$ cat src/rtl/adder_pkg.sv
// Shared definitions for the pipelined adder/subtractor: operation encoding
// and the pipeline-depth helper used by every instance.
package adder_pkg;

    // Operation select encoding on the op input.
    localparam logic OP_ADD = 1'b0;
    localparam logic OP_SUB = 1'b1;

    // Pipeline depth: one stage per SEG-bit slice of the operand width.
    // A non-positive segment width yields 1 so the division stays defined;
    // the top level rejects that configuration at elaboration anyway.
    function automatic int calc_stages(input int width, input int seg);
        if (seg < 1) begin
            return 1;
        end
        return width / seg;
    endfunction

endpackage

$ cat src/rtl/adder_segment.sv
// SEG-bit ripple-carry segment built from single-bit full adders. One
// segment is resolved per pipeline stage of pipelined_adder.

// Single-bit full adder.
module full_adder (
    input  logic a,
    input  logic b,
    input  logic cin,
    output logic sum,
    output logic cout
);

    assign sum  = a ^ b ^ cin;
    assign cout = (a & b) | (cin & (a ^ b));

endmodule

// Ripple chain of SEG full adders with carry in and carry out.
module adder_segment #(
    parameter int SEG = 4
) (
    input  logic [SEG-1:0] a,
    input  logic [SEG-1:0] b,
    input  logic           cin,
    output logic [SEG-1:0] sum,
    output logic           cout
);

    logic [SEG:0] carry;

    assign carry[0] = cin;

    for (genvar i = 0; i < SEG; i++) begin : g_bit
        full_adder u_fa (
            .a    (a[i]),
            .b    (b[i]),
            .cin  (carry[i]),
            .sum  (sum[i]),
            .cout (carry[i+1])
        );
    end

    assign cout = carry[SEG];

endmodule

$ cat src/rtl/pipelined_adder.sv
// Pipelined two's-complement adder/subtractor with valid/ready handshake.
// The WIDTH-bit carry chain is cut into SEG-bit segments; stage k resolves
// segment k using the carry registered by stage k-1. Operand slices not yet
// consumed and result slices already resolved ride along with their beat,
// and a final output register presents {carry_out, result} plus signed
// overflow. A single advance enable stalls the whole pipe under backpressure.
module pipelined_adder
    import adder_pkg::*;
#(
    parameter int WIDTH = 16,
    parameter int SEG   = 4
) (
    input  logic             clk,
    input  logic             rst,
    input  logic             in_valid,
    output logic             in_ready,
    input  logic [WIDTH-1:0] a,
    input  logic [WIDTH-1:0] b,
    input  logic             op,
    output logic             out_valid,
    input  logic             out_ready,
    output logic [WIDTH:0]   sum,
    output logic             ovf
);

    localparam int STAGES   = calc_stages(WIDTH, SEG);
    localparam int LAST     = STAGES - 1;
    localparam int SEG_SAFE = (SEG < 1) ? 1 : SEG;

    // Reject widths that do not split into whole segments.
    if ((SEG < 1) || ((WIDTH % SEG_SAFE) != 0)) begin : g_bad_params
        $error("pipelined_adder: WIDTH must be a positive multiple of SEG");
    end

    // A word viewed as STAGES slices of SEG bits; slice k belongs to stage k.
    typedef logic [STAGES-1:0][SEG-1:0] word_t;

    // Effective operands: subtract is A + ~B with carry-in 1.
    word_t a_eff;
    word_t b_eff;
    logic  cin_first;

    // Global advance enable shared by every pipeline register.
    logic en;

    // Per-stage pipeline registers.
    logic [STAGES-1:0] st_valid;
    logic [STAGES-1:0] st_carry;
    word_t             st_a   [STAGES];
    word_t             st_b   [STAGES];
    word_t             st_res [STAGES];

    // Segment adder inputs and outputs, one per stage.
    logic [STAGES-1:0][SEG-1:0] seg_a;
    logic [STAGES-1:0][SEG-1:0] seg_b;
    logic [STAGES-1:0][SEG-1:0] seg_sum;
    logic [STAGES-1:0]          seg_cin;
    logic [STAGES-1:0]          seg_cout;

    logic a_msb;
    logic b_msb;
    logic res_msb;

    assign a_eff     = a;
    assign b_eff     = (op == OP_SUB) ? ~b : b;
    assign cin_first = (op == OP_SUB);

    // The pipe may advance unless a finished result is waiting unconsumed.
    // Depends only on registered state and out_ready, never on in_valid.
    assign en       = !out_valid || out_ready;
    assign in_ready = en;

    for (genvar k = 0; k < STAGES; k++) begin : g_stage
        if (k == 0) begin : g_first
            // Stage 0 works straight off the inputs at the accepting edge.
            assign seg_a[0]   = a_eff[0];
            assign seg_b[0]   = b_eff[0];
            assign seg_cin[0] = cin_first;
        end else begin : g_rest
            // Later stages take their slice from the skewed operand copy.
            assign seg_a[k]   = st_a[k-1][k];
            assign seg_b[k]   = st_b[k-1][k];
            assign seg_cin[k] = st_carry[k-1];
        end

        adder_segment #(
            .SEG (SEG)
        ) u_segment (
            .a    (seg_a[k]),
            .b    (seg_b[k]),
            .cin  (seg_cin[k]),
            .sum  (seg_sum[k]),
            .cout (seg_cout[k])
        );
    end

    // Overflow terms come from the operand MSBs carried down the pipe.
    assign a_msb   = st_a[LAST][STAGES-1][SEG-1];
    assign b_msb   = st_b[LAST][STAGES-1][SEG-1];
    assign res_msb = st_res[LAST][STAGES-1][SEG-1];

    // Advance every stage and the output register together when enabled.
    // NOTE: sequential state uses non-blocking assignments so each stage
    // samples the previous stage's value from before the clock edge.
    always_ff @(posedge clk or posedge rst) begin
        if (rst) begin
            // NOTE: data and skew registers are cleared along with the valid
            // bits, so nothing from an aborted beat can surface after reset.
            st_valid  <= '0;
            st_carry  <= '0;
            for (int k = 0; k < STAGES; k++) begin
                st_a[k]   <= '0;
                st_b[k]   <= '0;
                st_res[k] <= '0;
            end
            out_valid <= 1'b0;
            sum       <= '0;
            ovf       <= 1'b0;
        end else if (en) begin
            st_valid[0]  <= in_valid;
            st_carry[0]  <= seg_cout[0];
            st_a[0]      <= a_eff;
            st_b[0]      <= b_eff;
            st_res[0]    <= '0;
            st_res[0][0] <= seg_sum[0];

            for (int k = 1; k < STAGES; k++) begin
                st_valid[k]  <= st_valid[k-1];
                st_carry[k]  <= seg_cout[k];
                st_a[k]      <= st_a[k-1];
                st_b[k]      <= st_b[k-1];
                st_res[k]    <= st_res[k-1];
                st_res[k][k] <= seg_sum[k];
            end

            out_valid <= st_valid[LAST];
            sum       <= {st_carry[LAST], st_res[LAST]};
            ovf       <= (a_msb == b_msb) && (res_msb != a_msb);
        end
    end

endmodule

$ cat config.mk
export PLATFORM = asap7
export DESIGN_NAME = pipelined_adder
export DESIGN_NICKNAME = d
export VERILOG_FILES = /design/src/rtl/adder_pkg.sv /design/src/rtl/adder_segment.sv /design/src/rtl/pipelined_adder.sv
export SDC_FILE = /design/constraint.sdc
export NUM_CORES = 1
export LEC_CHECK = 0
export ABC_AREA = 1
export BUFFER_PORTS_ARGS = -buffer_cell BUFx2_ASAP7_75t_R
export CAP_MARGIN = 40
export CORE_MARGIN = 1
export CORE_UTILIZATION = 60
export CORNER = BC
export CTS_BUF_LIST = BUFx8_ASAP7_75t_R
export CTS_CLUSTER_DIAMETER = 40
export DETAILED_ROUTE_END_ITERATION = 16
export GPL_TIMING_DRIVEN = 0
export PLACE_DENSITY = 0.84
export SLEW_MARGIN = 20
export SYNTH_ARGS = -nofsm -noshare
export SYNTH_HDL_FRONTEND = slang
export SYNTH_HIERARCHICAL = 1
export SYNTH_MINIMUM_KEEP_SIZE = 0
export SYNTH_SLANG_ARGS = --single-unit
$ cat constraint.sdc
# times in ps, capacitances in fF
create_clock -name clk -period 527 [get_ports clk]
set_clock_uncertainty 5 [all_clocks]
set_input_delay 105.4 -clock clk [delete_from_list [all_inputs] [get_ports clk]]
set_output_delay 105.4 -clock clk [all_outputs]
set_load 1 [all_outputs]
Word-level counts from Yosys, hierarchy flattened
Index checks and enable logic that the tools add are counted.

Bits in registers: 123. Input port bits: 37. Output and inout port bits: 20.

Equal/unequal tests: 2. Muxes and demuxes: 1. Bitwise gates (word level): 81. Reduce and logical (&&, ||, !) cells: 3.

Operators by type and width (number): 1-bit bitwise AND (32); 1-bit XOR (32); 16-bit 2-to-1 mux (1); 16-bit inverter (1); 1-bit OR (16); 1-bit == test (1); 1-bit logical AND (1); 1-bit zero test (1); 1-bit logical OR (1); 1-bit inequality test (1).

Depth between registers and ports, before layout
Gate-level depths: netlist (run 1).

Depth in word-level cells: 11. Gate-level depth with buffers: 12.

Modules after synthesis
Netlist (run 1), hierarchy kept.

By module, submodules not included: pipelined_adder (instances 1, cells each 462, area an instance 74.139 um^2); full_adder (instances 16, cells each 3, area an instance 0.350 um^2).

Least setup slack after synthesis (run 1)
Ideal clock, no wire load.

Path kind: in2reg. From: in op. To: reg st_res[51] (netlist bit). Setup time: 14.7 ps. Arrival time: 332.5 ps. Path slack: 174.8 ps. Stages: 12. Buffers on the path: 2. Path through: BUFx3 -> BUFx2 -> XOR2x2 -> FAx1 -> INVx3 -> FAx1 -> INVx3 -> FAx1 -> INVx3 -> FAx1 -> INVx3 -> OA21x2.

RTL lines: start: declaration (RTL line pipelined_adder.sv:19) `input logic op,`; end signal: indexed assignment (RTL line pipelined_adder.sv:132) `st_res[k] <= st_res[k-1];`; end signal: indexed assignment (RTL line pipelined_adder.sv:133) `st_res[k][k] <= seg_sum[k];`; end: declaration (RTL line pipelined_adder.sv:51) `word_t st_res [STAGES];`.

==> metrics list, run 1 <==
* Outcome: complete, no violations
* Core area: 130 µm²
- The signal on the critical path passes through BUFx2, BUFx3, BUFx2, XOR2x2, FAx1, INVx3, FAx1, INVx3, FAx1, INVx3, FAx1, INVx3, OA21x2.
- For this block, wires on M2 add up to 434 µm.
- After Yosys synthesis, and, or, nand and nor cells account for 13.1% of the synthesized area.
- The number of different library cells used by synthesis comes to 19.
* CP endpoint kind: flip-flop
- Summed over all layers, the global routing overflow is 0.
* Wire length after detailed routing: 1.27 mm
* TritonCTS sink count: 117
- Share of synthesized cell area in full adder, half adder and majority cells: 4.10%
- No sink is reached through more buffers than the 2 on the longest clock path.
* Via-to-Cell Ratio: 5.89
- In this run, post-CTS repair resized a total of 0 instances.
- The HPWL after detailed placement is 930 µm.
* Die Footprint: 183 µm²
- Number of nets at the end of the flow: 756
- Of the total synthesized cell area, the portion taken by XOR and XNOR cells is 3.22%.
* Worst setup slack after placement: 143 ps
- Clock tree from TritonCTS: done
- For this design, the CTS-stage hold fixing added 0 buffers.
- CP Class: input pin to flip-flop
* Vias: 4,713
* Initial core utilization: 61.1%
- Wire segments on M3 add up to 670 µm in the final route.
* Area of all placed cells without fillers: 96.5 µm²
- Final Critical Period: 337 ps
* Worst voltage drop across the vdd grid: 5.48 mV
- Synthesis handed over a netlist of 510 instances.
* LEAKAGE: 44.7 nW
* Antenna violation net count after detailed routing: 0
- Post-Syn Area: 79.7 µm²
- For the pin with the worst max-slew slack, the measured transition is 76.3 ps.
- The repair_antennas step left the layout with diodes totalling 0.
- The worst pin sits at a relative slew slack of 76.2%.
* Data required time of the worst path: 553 ps
- In this run the clock root is driven by a BUFx8_ASAP7_75t_R.
- Setup slack closes at 190 ps.
- In this run the number of H-tree levels came out at 4.
- After clock tree synthesis, the clock-pin slew on the worst setup and hold paths is 11 ps.
* Die W: 13.5 µm
- Count of fill cells added during filler insertion: 642
- STA classifies the critical path startpoint as an input pin.
- After detailed routing, the average wire length per cell comes to 1.59 µm.
- Die Span Y: 13.5 µm
* Final max-slew violation count: 0
* Wire length of the first global-routing pass: 2.20 mm
* Synthesis warning total: 52
* Later-pin clock latency in the skew report: 47 ps
* Commonest cells after routing, fill and taps aside: DFFASRHQNx1_ASAP7_75t_R, TIEHIx1_ASAP7_75t_R, BUFx2_ASAP7_75t_R, INVx1_ASAP7_75t_R, NAND2x1_ASAP7_75t_R
- Power spread over the standard cell area amounts to 17,200 nW/µm².
- Top-level I/O count: 57
- After floorplanning, the core was divided into 42 placement rows.
- Data arrival at the endpoint of the critical path: 363 ps
- Peak clock frequency supported by timing: 2970 MHz
* Weighted congestion reported at the end of routability-driven placement: 0.531
- Summing all multi-input logic gate instances after layout gives 28.1 µm².
- Crit-path slowest cell: FAx1_ASAP7_75t_R
- Mean area per synthesized cell: 0.156 µm²
- In this run the cell area measured after placement is 92.0 µm².
- The number of hold violations in the final report is 0.
- The post-route netlist has 32.3% of its cells at a drive strength greater than 1.
* Largest incremental delay on the critical path: 45 ps
- Worst-path fanout max: 10
- The sequential cells in the finished layout cover a total of 44.4 µm².
- Global-route total usage across every layer: 9.53%
- In the finished design, the share of the clock period the worst path needs comes to 63.9%.
* Combinational family with the most area after synthesis: compound AO/OA/AOI/OAI gates
- Setup TNS: 0 ps
- Setup violations, final: 0
- Pin count of the biggest net entering global routing: 53
- Via count of the first global-routing pass: 4,648
- Count of buffering cells on the critical path with inverters included: 7
- Relative area change from synthesis to final layout: 21.0%
- Synthesis inferred 117 register bits.
- Counting the buffers created by CTS gives 17.
- The kind of cell with the highest combined delay along the critical path is adder cells.
- Sequential fraction of the synthesis area: 55.6%
- In the routed design, unresolved DRC markers number 0.
* Count of port buffers added during placement: 56
- The synthesized netlist devotes 14.8% of its cell area to compound gates.
* WL M4: 128 µm
* Worst hold path class: flip-flop to flip-flop
* Setup repair after global routing missed its margin: no
* Post-CTS Setup Repair Bufs: 0
- The tool flagged a number of max-cap violations equal to 0.
- Before antenna repair, the detailed router went through 4 iterations.
- Iteration-0 DRC count of the detailed router: 101
==> worst register-to-register path: stages (launching register included) <==
cell                     delay [ps]
DFFASRHQNx1_ASAP7_75t_R          45
INVx1_ASAP7_75t_R                13
FAx1_ASAP7_75t_R                 24
INVx3_ASAP7_75t_R                 8
FAx1_ASAP7_75t_R                 22
INVx3_ASAP7_75t_R                 8
FAx1_ASAP7_75t_R                 22
INVx3_ASAP7_75t_R                 8
FAx1_ASAP7_75t_R                 45
INVx3_ASAP7_75t_R                 8
OA21x2_ASAP7_75t_R               16
==> area by class of cell <==
class                   count  share of cell area [%]
tie cells                 117                    5.30
repair buffers             58                    4.90
well taps                  84                    2.54
flip-flops and latches    117                    46.0
clock buffers              20                    3.63
plain buffers              26                    2.13
clock inverters            12                   0.997
inverters                  97                    5.41
multi-input cells         269                    29.1
==> Yosys cell counts, drive strengths merged <==
master       n  area, µm²
AND2        16       1.40
AO21        43       3.76
AOI21       16       1.87
BUF         26       2.06
DFFASRHQN  117       44.4
FA          16       3.27
INV         97       5.19
NAND2       59       5.16
NOR2        44       3.91
OA21        49       5.00
OAI21       10       1.17
TIEHI        1     0.0437
XNOR2        7       1.12
XOR2         9       1.44
==> layer usage <==
layer / vias up / global-route usage [%] / share of wire [%]
M7: - / 0 / 0
M6: 0 / 0 / 0
M5: 0 / 3.02 / 3.0
M4: 38 / 3.22 / 10
M3: 301 / 19.5 / 53
M2: 2602 / 21.3 / 34
M1: 1772 / - / -
==> report_power, final <==
part / switching (mW) / internal (mW)
Sequential: 0.0968 / 0.565
Combinational: 0.354 / 0.321
Clock: 0.139 / 0.182
==> cells by family (layout without fill, tap and decap cells) <==
group,count (synthesis),in the layout
buffers and inverters,123,213
AND/OR/NAND/NOR,119,119
AO/OA/AOI/OAI,118,118
flip-flops,117,117
adder cells (fa/ha/maj),16,16
XOR/XNOR,16,16
other,1,117
==> sequential cells by signal, indices dropped and copies added, names as in the netlist <==
name	flops
st_carry	4
b_msb	1
ovf	1
st_a	12
st_b	12
seg_b	12
out_valid	1
a_msb	1
sum	17
seg_a	12
st_res	39
st_valid	4
res_msb	1
==> through the flow <==
step	cells	utilization (%)	hold WS [ps]	power (mW)
4_1_cts	800	74.0	31.8	1.66
5_1_grt	800	74.0	33.9	1.72
3_5_place_dp	768	70.5	33.3	1.34
6_report	800	74.0	32.1	1.66
3_3_place_gp	766	70.0	33.1	1.33
2_1_floorplan	626	-	31.8	1.24
==> path summary, 6_finish.rpt <==
| check | slack (ps) | cells after the start | end | start |
|---|---|---|---|---|
| min | 32 | 1 | st_res[6] | st_res[22] |
| max | 190 | 13 | st_res[51] | op |
| min in group asynchronous | 66 | 2 | sum[3] | rst |
| min reg2reg | 32 | 1 | st_res[6] | st_res[22] |
| max in group asynchronous | 385 | 3 | st_carry[3] | rst |
| max reg2reg | 288 | 10 | st_res[39] | seg_a[4] |
Power figures use the tool's default switching activity.
==> inputs of run 2 (changes only) <==
Settings changed: CORE_UTILIZATION 60 to 55, PLACE_DENSITY 0.84 to 0.81.
Clock period 527 ps to 300 ps, I/O delays scaled along.
==> metrics list, run 2 (synthesis gave the netlist of run 1 again) <==
- The synthesis-to-layout area growth was 21.0% (about the same).
- Pin count of the biggest net entering global routing: 52 (-1.9%)
- The worst relative slew slack was 75.0% (-1.1 points).
* Power share of the sequential group: 40.2% (+0.3 points)
* CP Class: input pin to flip-flop
- The number of setup buffers added after CTS was 0 (unchanged).
- The arrival time of the worst setup path was 305 ps (-57 ps).
- The via count of the first global-routing pass is 4,540 (-2.3%).
- The min-delay analysis places its worst path in the category input pin to async pin.
- The clock slew at the register clock pins of the worst setup and hold paths came to 11 ps (about the same).
- CTS root buffer: BUFx8_ASAP7_75t_R
- Number of gates resized after cts: 0 (unchanged)
- The overall overflow remaining after global route was 0 (unchanged).
- Internal cell power: 1.86 mW (+74%)
- The top cell types in the final layout, fill and taps aside, are DFFASRHQNx1_ASAP7_75t_R, TIEHIx1_ASAP7_75t_R, BUFx2_ASAP7_75t_R, INVx1_ASAP7_75t_R, NAND2x1_ASAP7_75t_R.
- The sum of routed wire length over all layers was 1.26 mm (-0.71%).
* Clock tree from TritonCTS: done
- Initial core utilization: 56.0% (-5.1 points)
- Vias: 4,680 (-0.70%)
- The share of power burned in the clock network is 19.0% (-0.4 points).
- The total number of placement rows came to 44 (+4.8%).
* Weighted congestion reported at the end of routability-driven placement: 0.535 (+0.79%)
- LEAKAGE: 44.6 nW (-0.24%)
- Counting I/O delays and the setup requirement, the final critical path takes 277 ps.
- Remaining DRCs: 0 (unchanged)
* Setup TNS: 0 ps (unchanged)
- Regs by FF count: st_res: 39 flops, sum: 17 flops
- Die Footprint: 197 µm² (+7.7%)
- The total clock buffers created by CTS came to 17 (unchanged).
* Worst-path fanout max: 10 (unchanged)
* TritonCTS sink count: 117 (unchanged)
- The final-report setup violation count came to 0 (unchanged).
* Later-pin clock latency in the skew report: 49 ps (+2 ps)
- The flow ran to the end, and the final reports show no timing, DRC or antenna violations.
- Share of post-route cells with drive strength above 1: 32.4% (+0.14 points)
- The iteration count of the initial detailed-routing pass was 4 (unchanged).
- Wire length of the first global-routing pass: 2.14 mm (-2.6%)
- The per-cell via count in the routed design was 5.82 (-1.2%).
* DP HPWL: 939 µm (+1.0%)
- The die height was 14.0 µm (+3.8%).
- Counting flops per register, the top entry is st_res.
- The switching power as a share of total power was 35.6% (about the same).
- Global-route total usage across every layer: 8.67% (-0.87 points)
- Final cycle utilization of the critical path: 92.5%
- The largest vdd supply drop is 7.30 mV (+33%).
* Count of port buffers added during placement: 56 (unchanged)
* Startpoint type of the worst setup path: input pin
- The count of inserted antenna diode cells was 0 (unchanged).
* Data required time of the worst path: 328 ps (-225 ps)
- Setup repair after global routing missed its margin: no
* Number of nets at the end of the flow: 756 (unchanged)
- Max-cap violations: 0 (unchanged)
* Startpoint of the most critical register-to-register path: st_carry[2]
- Tightest Pin Transition: 79.9 ps (+3.63 ps)
- The net switching power is 1.03 mW (+74%).
* Number of hold buffers added after cts: 0 (unchanged)
* Number of levels the H-tree was split into: 4 (unchanged)
* Comb pwr share: 40.8% (about the same)
- Max reg flops: 39 (unchanged)
- Hold Vio Cnt, Final: 0 (unchanged)
- CP endpoint kind: flip-flop
- The floorplan die width was 14.0 µm (+3.8%).
- Antenna violation net count after detailed routing: 0 (unchanged)
- The core footprint came to 142 µm² (+9.2%).
- The worst hold slack across all endpoints is 16.5 ps (-15.6 ps).
- Peak clock frequency supported by timing: 3600 MHz
- The maximum clock path buffer count is 2 (unchanged).
* Critical path origin: op
- Routed wire length per instance: 1.57 µm (-1.2%)
* Iteration-0 DRC count of the detailed router: 104 (+3.0%)
- The power density over the cells was 29,900 nW/µm² (+74%).
* Top-level I/O count: 57 (unchanged)
- Final max-slew violation count: 0 (unchanged)
[run 2: cell count changes in the layout (fill, tap and decap cells not counted)]
cell / previous run / this run
INVx4_ASAP7_75t_R: 6 / 3
INVx1_ASAP7_75t_R: 64 / 63
BUFx2_ASAP7_75t_R: 73 / 72
BUFx8_ASAP7_75t_R: 20 / 19
BUFx4f_ASAP7_75t_R: 1 / 2
INVx2_ASAP7_75t_R: 1 / 5
INVx5_ASAP7_75t_R: 1 / 2
[run 2: per-layer routing]
layer	global-route usage [%]	vias to the layer above	routed length, µm
M7	0	-	0
M6	0	0	0
M5	3.40	0	42
M4	3.04	39	127
M3	17.3	249	637
M2	19.1	2618	456
M1	-	1774	-
[run 2: power by group through the flow]
stage | logic (mW) | clock network [mW] | registers [mW]
4_1_cts | 1.19 | 0.551 | 1.16
5_1_grt | 1.24 | 0.575 | 1.18
2_1_floorplan | 1.03 | 0 | 1.16
6_report | 1.18 | 0.549 | 1.16
3_3_place_gp | 1.16 | 0 | 1.18
3_5_place_dp | 1.18 | 0 | 1.17
[run 2: per-stage QoR]
step | utilization, % | instances | setup WS (ps) | power, mW | instance area [µm²]
floorplan | - | 626 | 2.50 | 2.19 | 84.9
global placement | 64.3 | 770 | -44.0 | 2.34 | 91.5
detailed placement | 64.7 | 772 | -27.6 | 2.36 | 92.2
CTS | 67.8 | 804 | 18.6 | 2.90 | 96.5
global route | 67.8 | 804 | 14.0 | 2.99 | 96.5
finish | 67.8 | 804 | 22.6 | 2.89 | 96.5
[run 2: final timing paths]
check / to / slack (ps) / depth (start not counted)
worst max register to register: res_msb / 59 / 10
worst min-delay path: out_valid / 17 / 2
max in group asynchronous: seg_b[13] / 187 / 4
min in group clk: st_a[57] / 20 / 2
worst min register to register: st_res[11] / 33 / 1
worst max-delay path: st_res[51] / 23 / 13
[run 2: final cells by class]
| cell class | count | area [µm²] |
|---|---|---|
| Tie cell | 117 | 5.12 |
| Timing Repair Buffer | 58 | 4.72 |
| Multi-Input combinational cell | 269 | 28.1 |
| Clock inverter | 13 | 0.991 |
| Buffer | 26 | 2.10 |
| Sequential cell | 117 | 44.4 |
| Inverter | 97 | 5.22 |
| Clock buffer | 19 | 3.32 |
| Tap cell | 88 | 2.57 |
| Fill cell | 736 | 45.9 |
[run 2: worst max-delay path, stage by stage]
cell and delay (ps):
BUFx2_ASAP7_75t_R 13, BUFx3_ASAP7_75t_R 20, BUFx4f_ASAP7_75t_R 22, XOR2x2_ASAP7_75t_R 25, FAx1_ASAP7_75t_R 24, INVx3_ASAP7_75t_R 8, FAx1_ASAP7_75t_R 22, INVx3_ASAP7_75t_R 8
FAx1_ASAP7_75t_R 22, INVx3_ASAP7_75t_R 8, FAx1_ASAP7_75t_R 45, INVx3_ASAP7_75t_R 9, OA21x2_ASAP7_75t_R 16
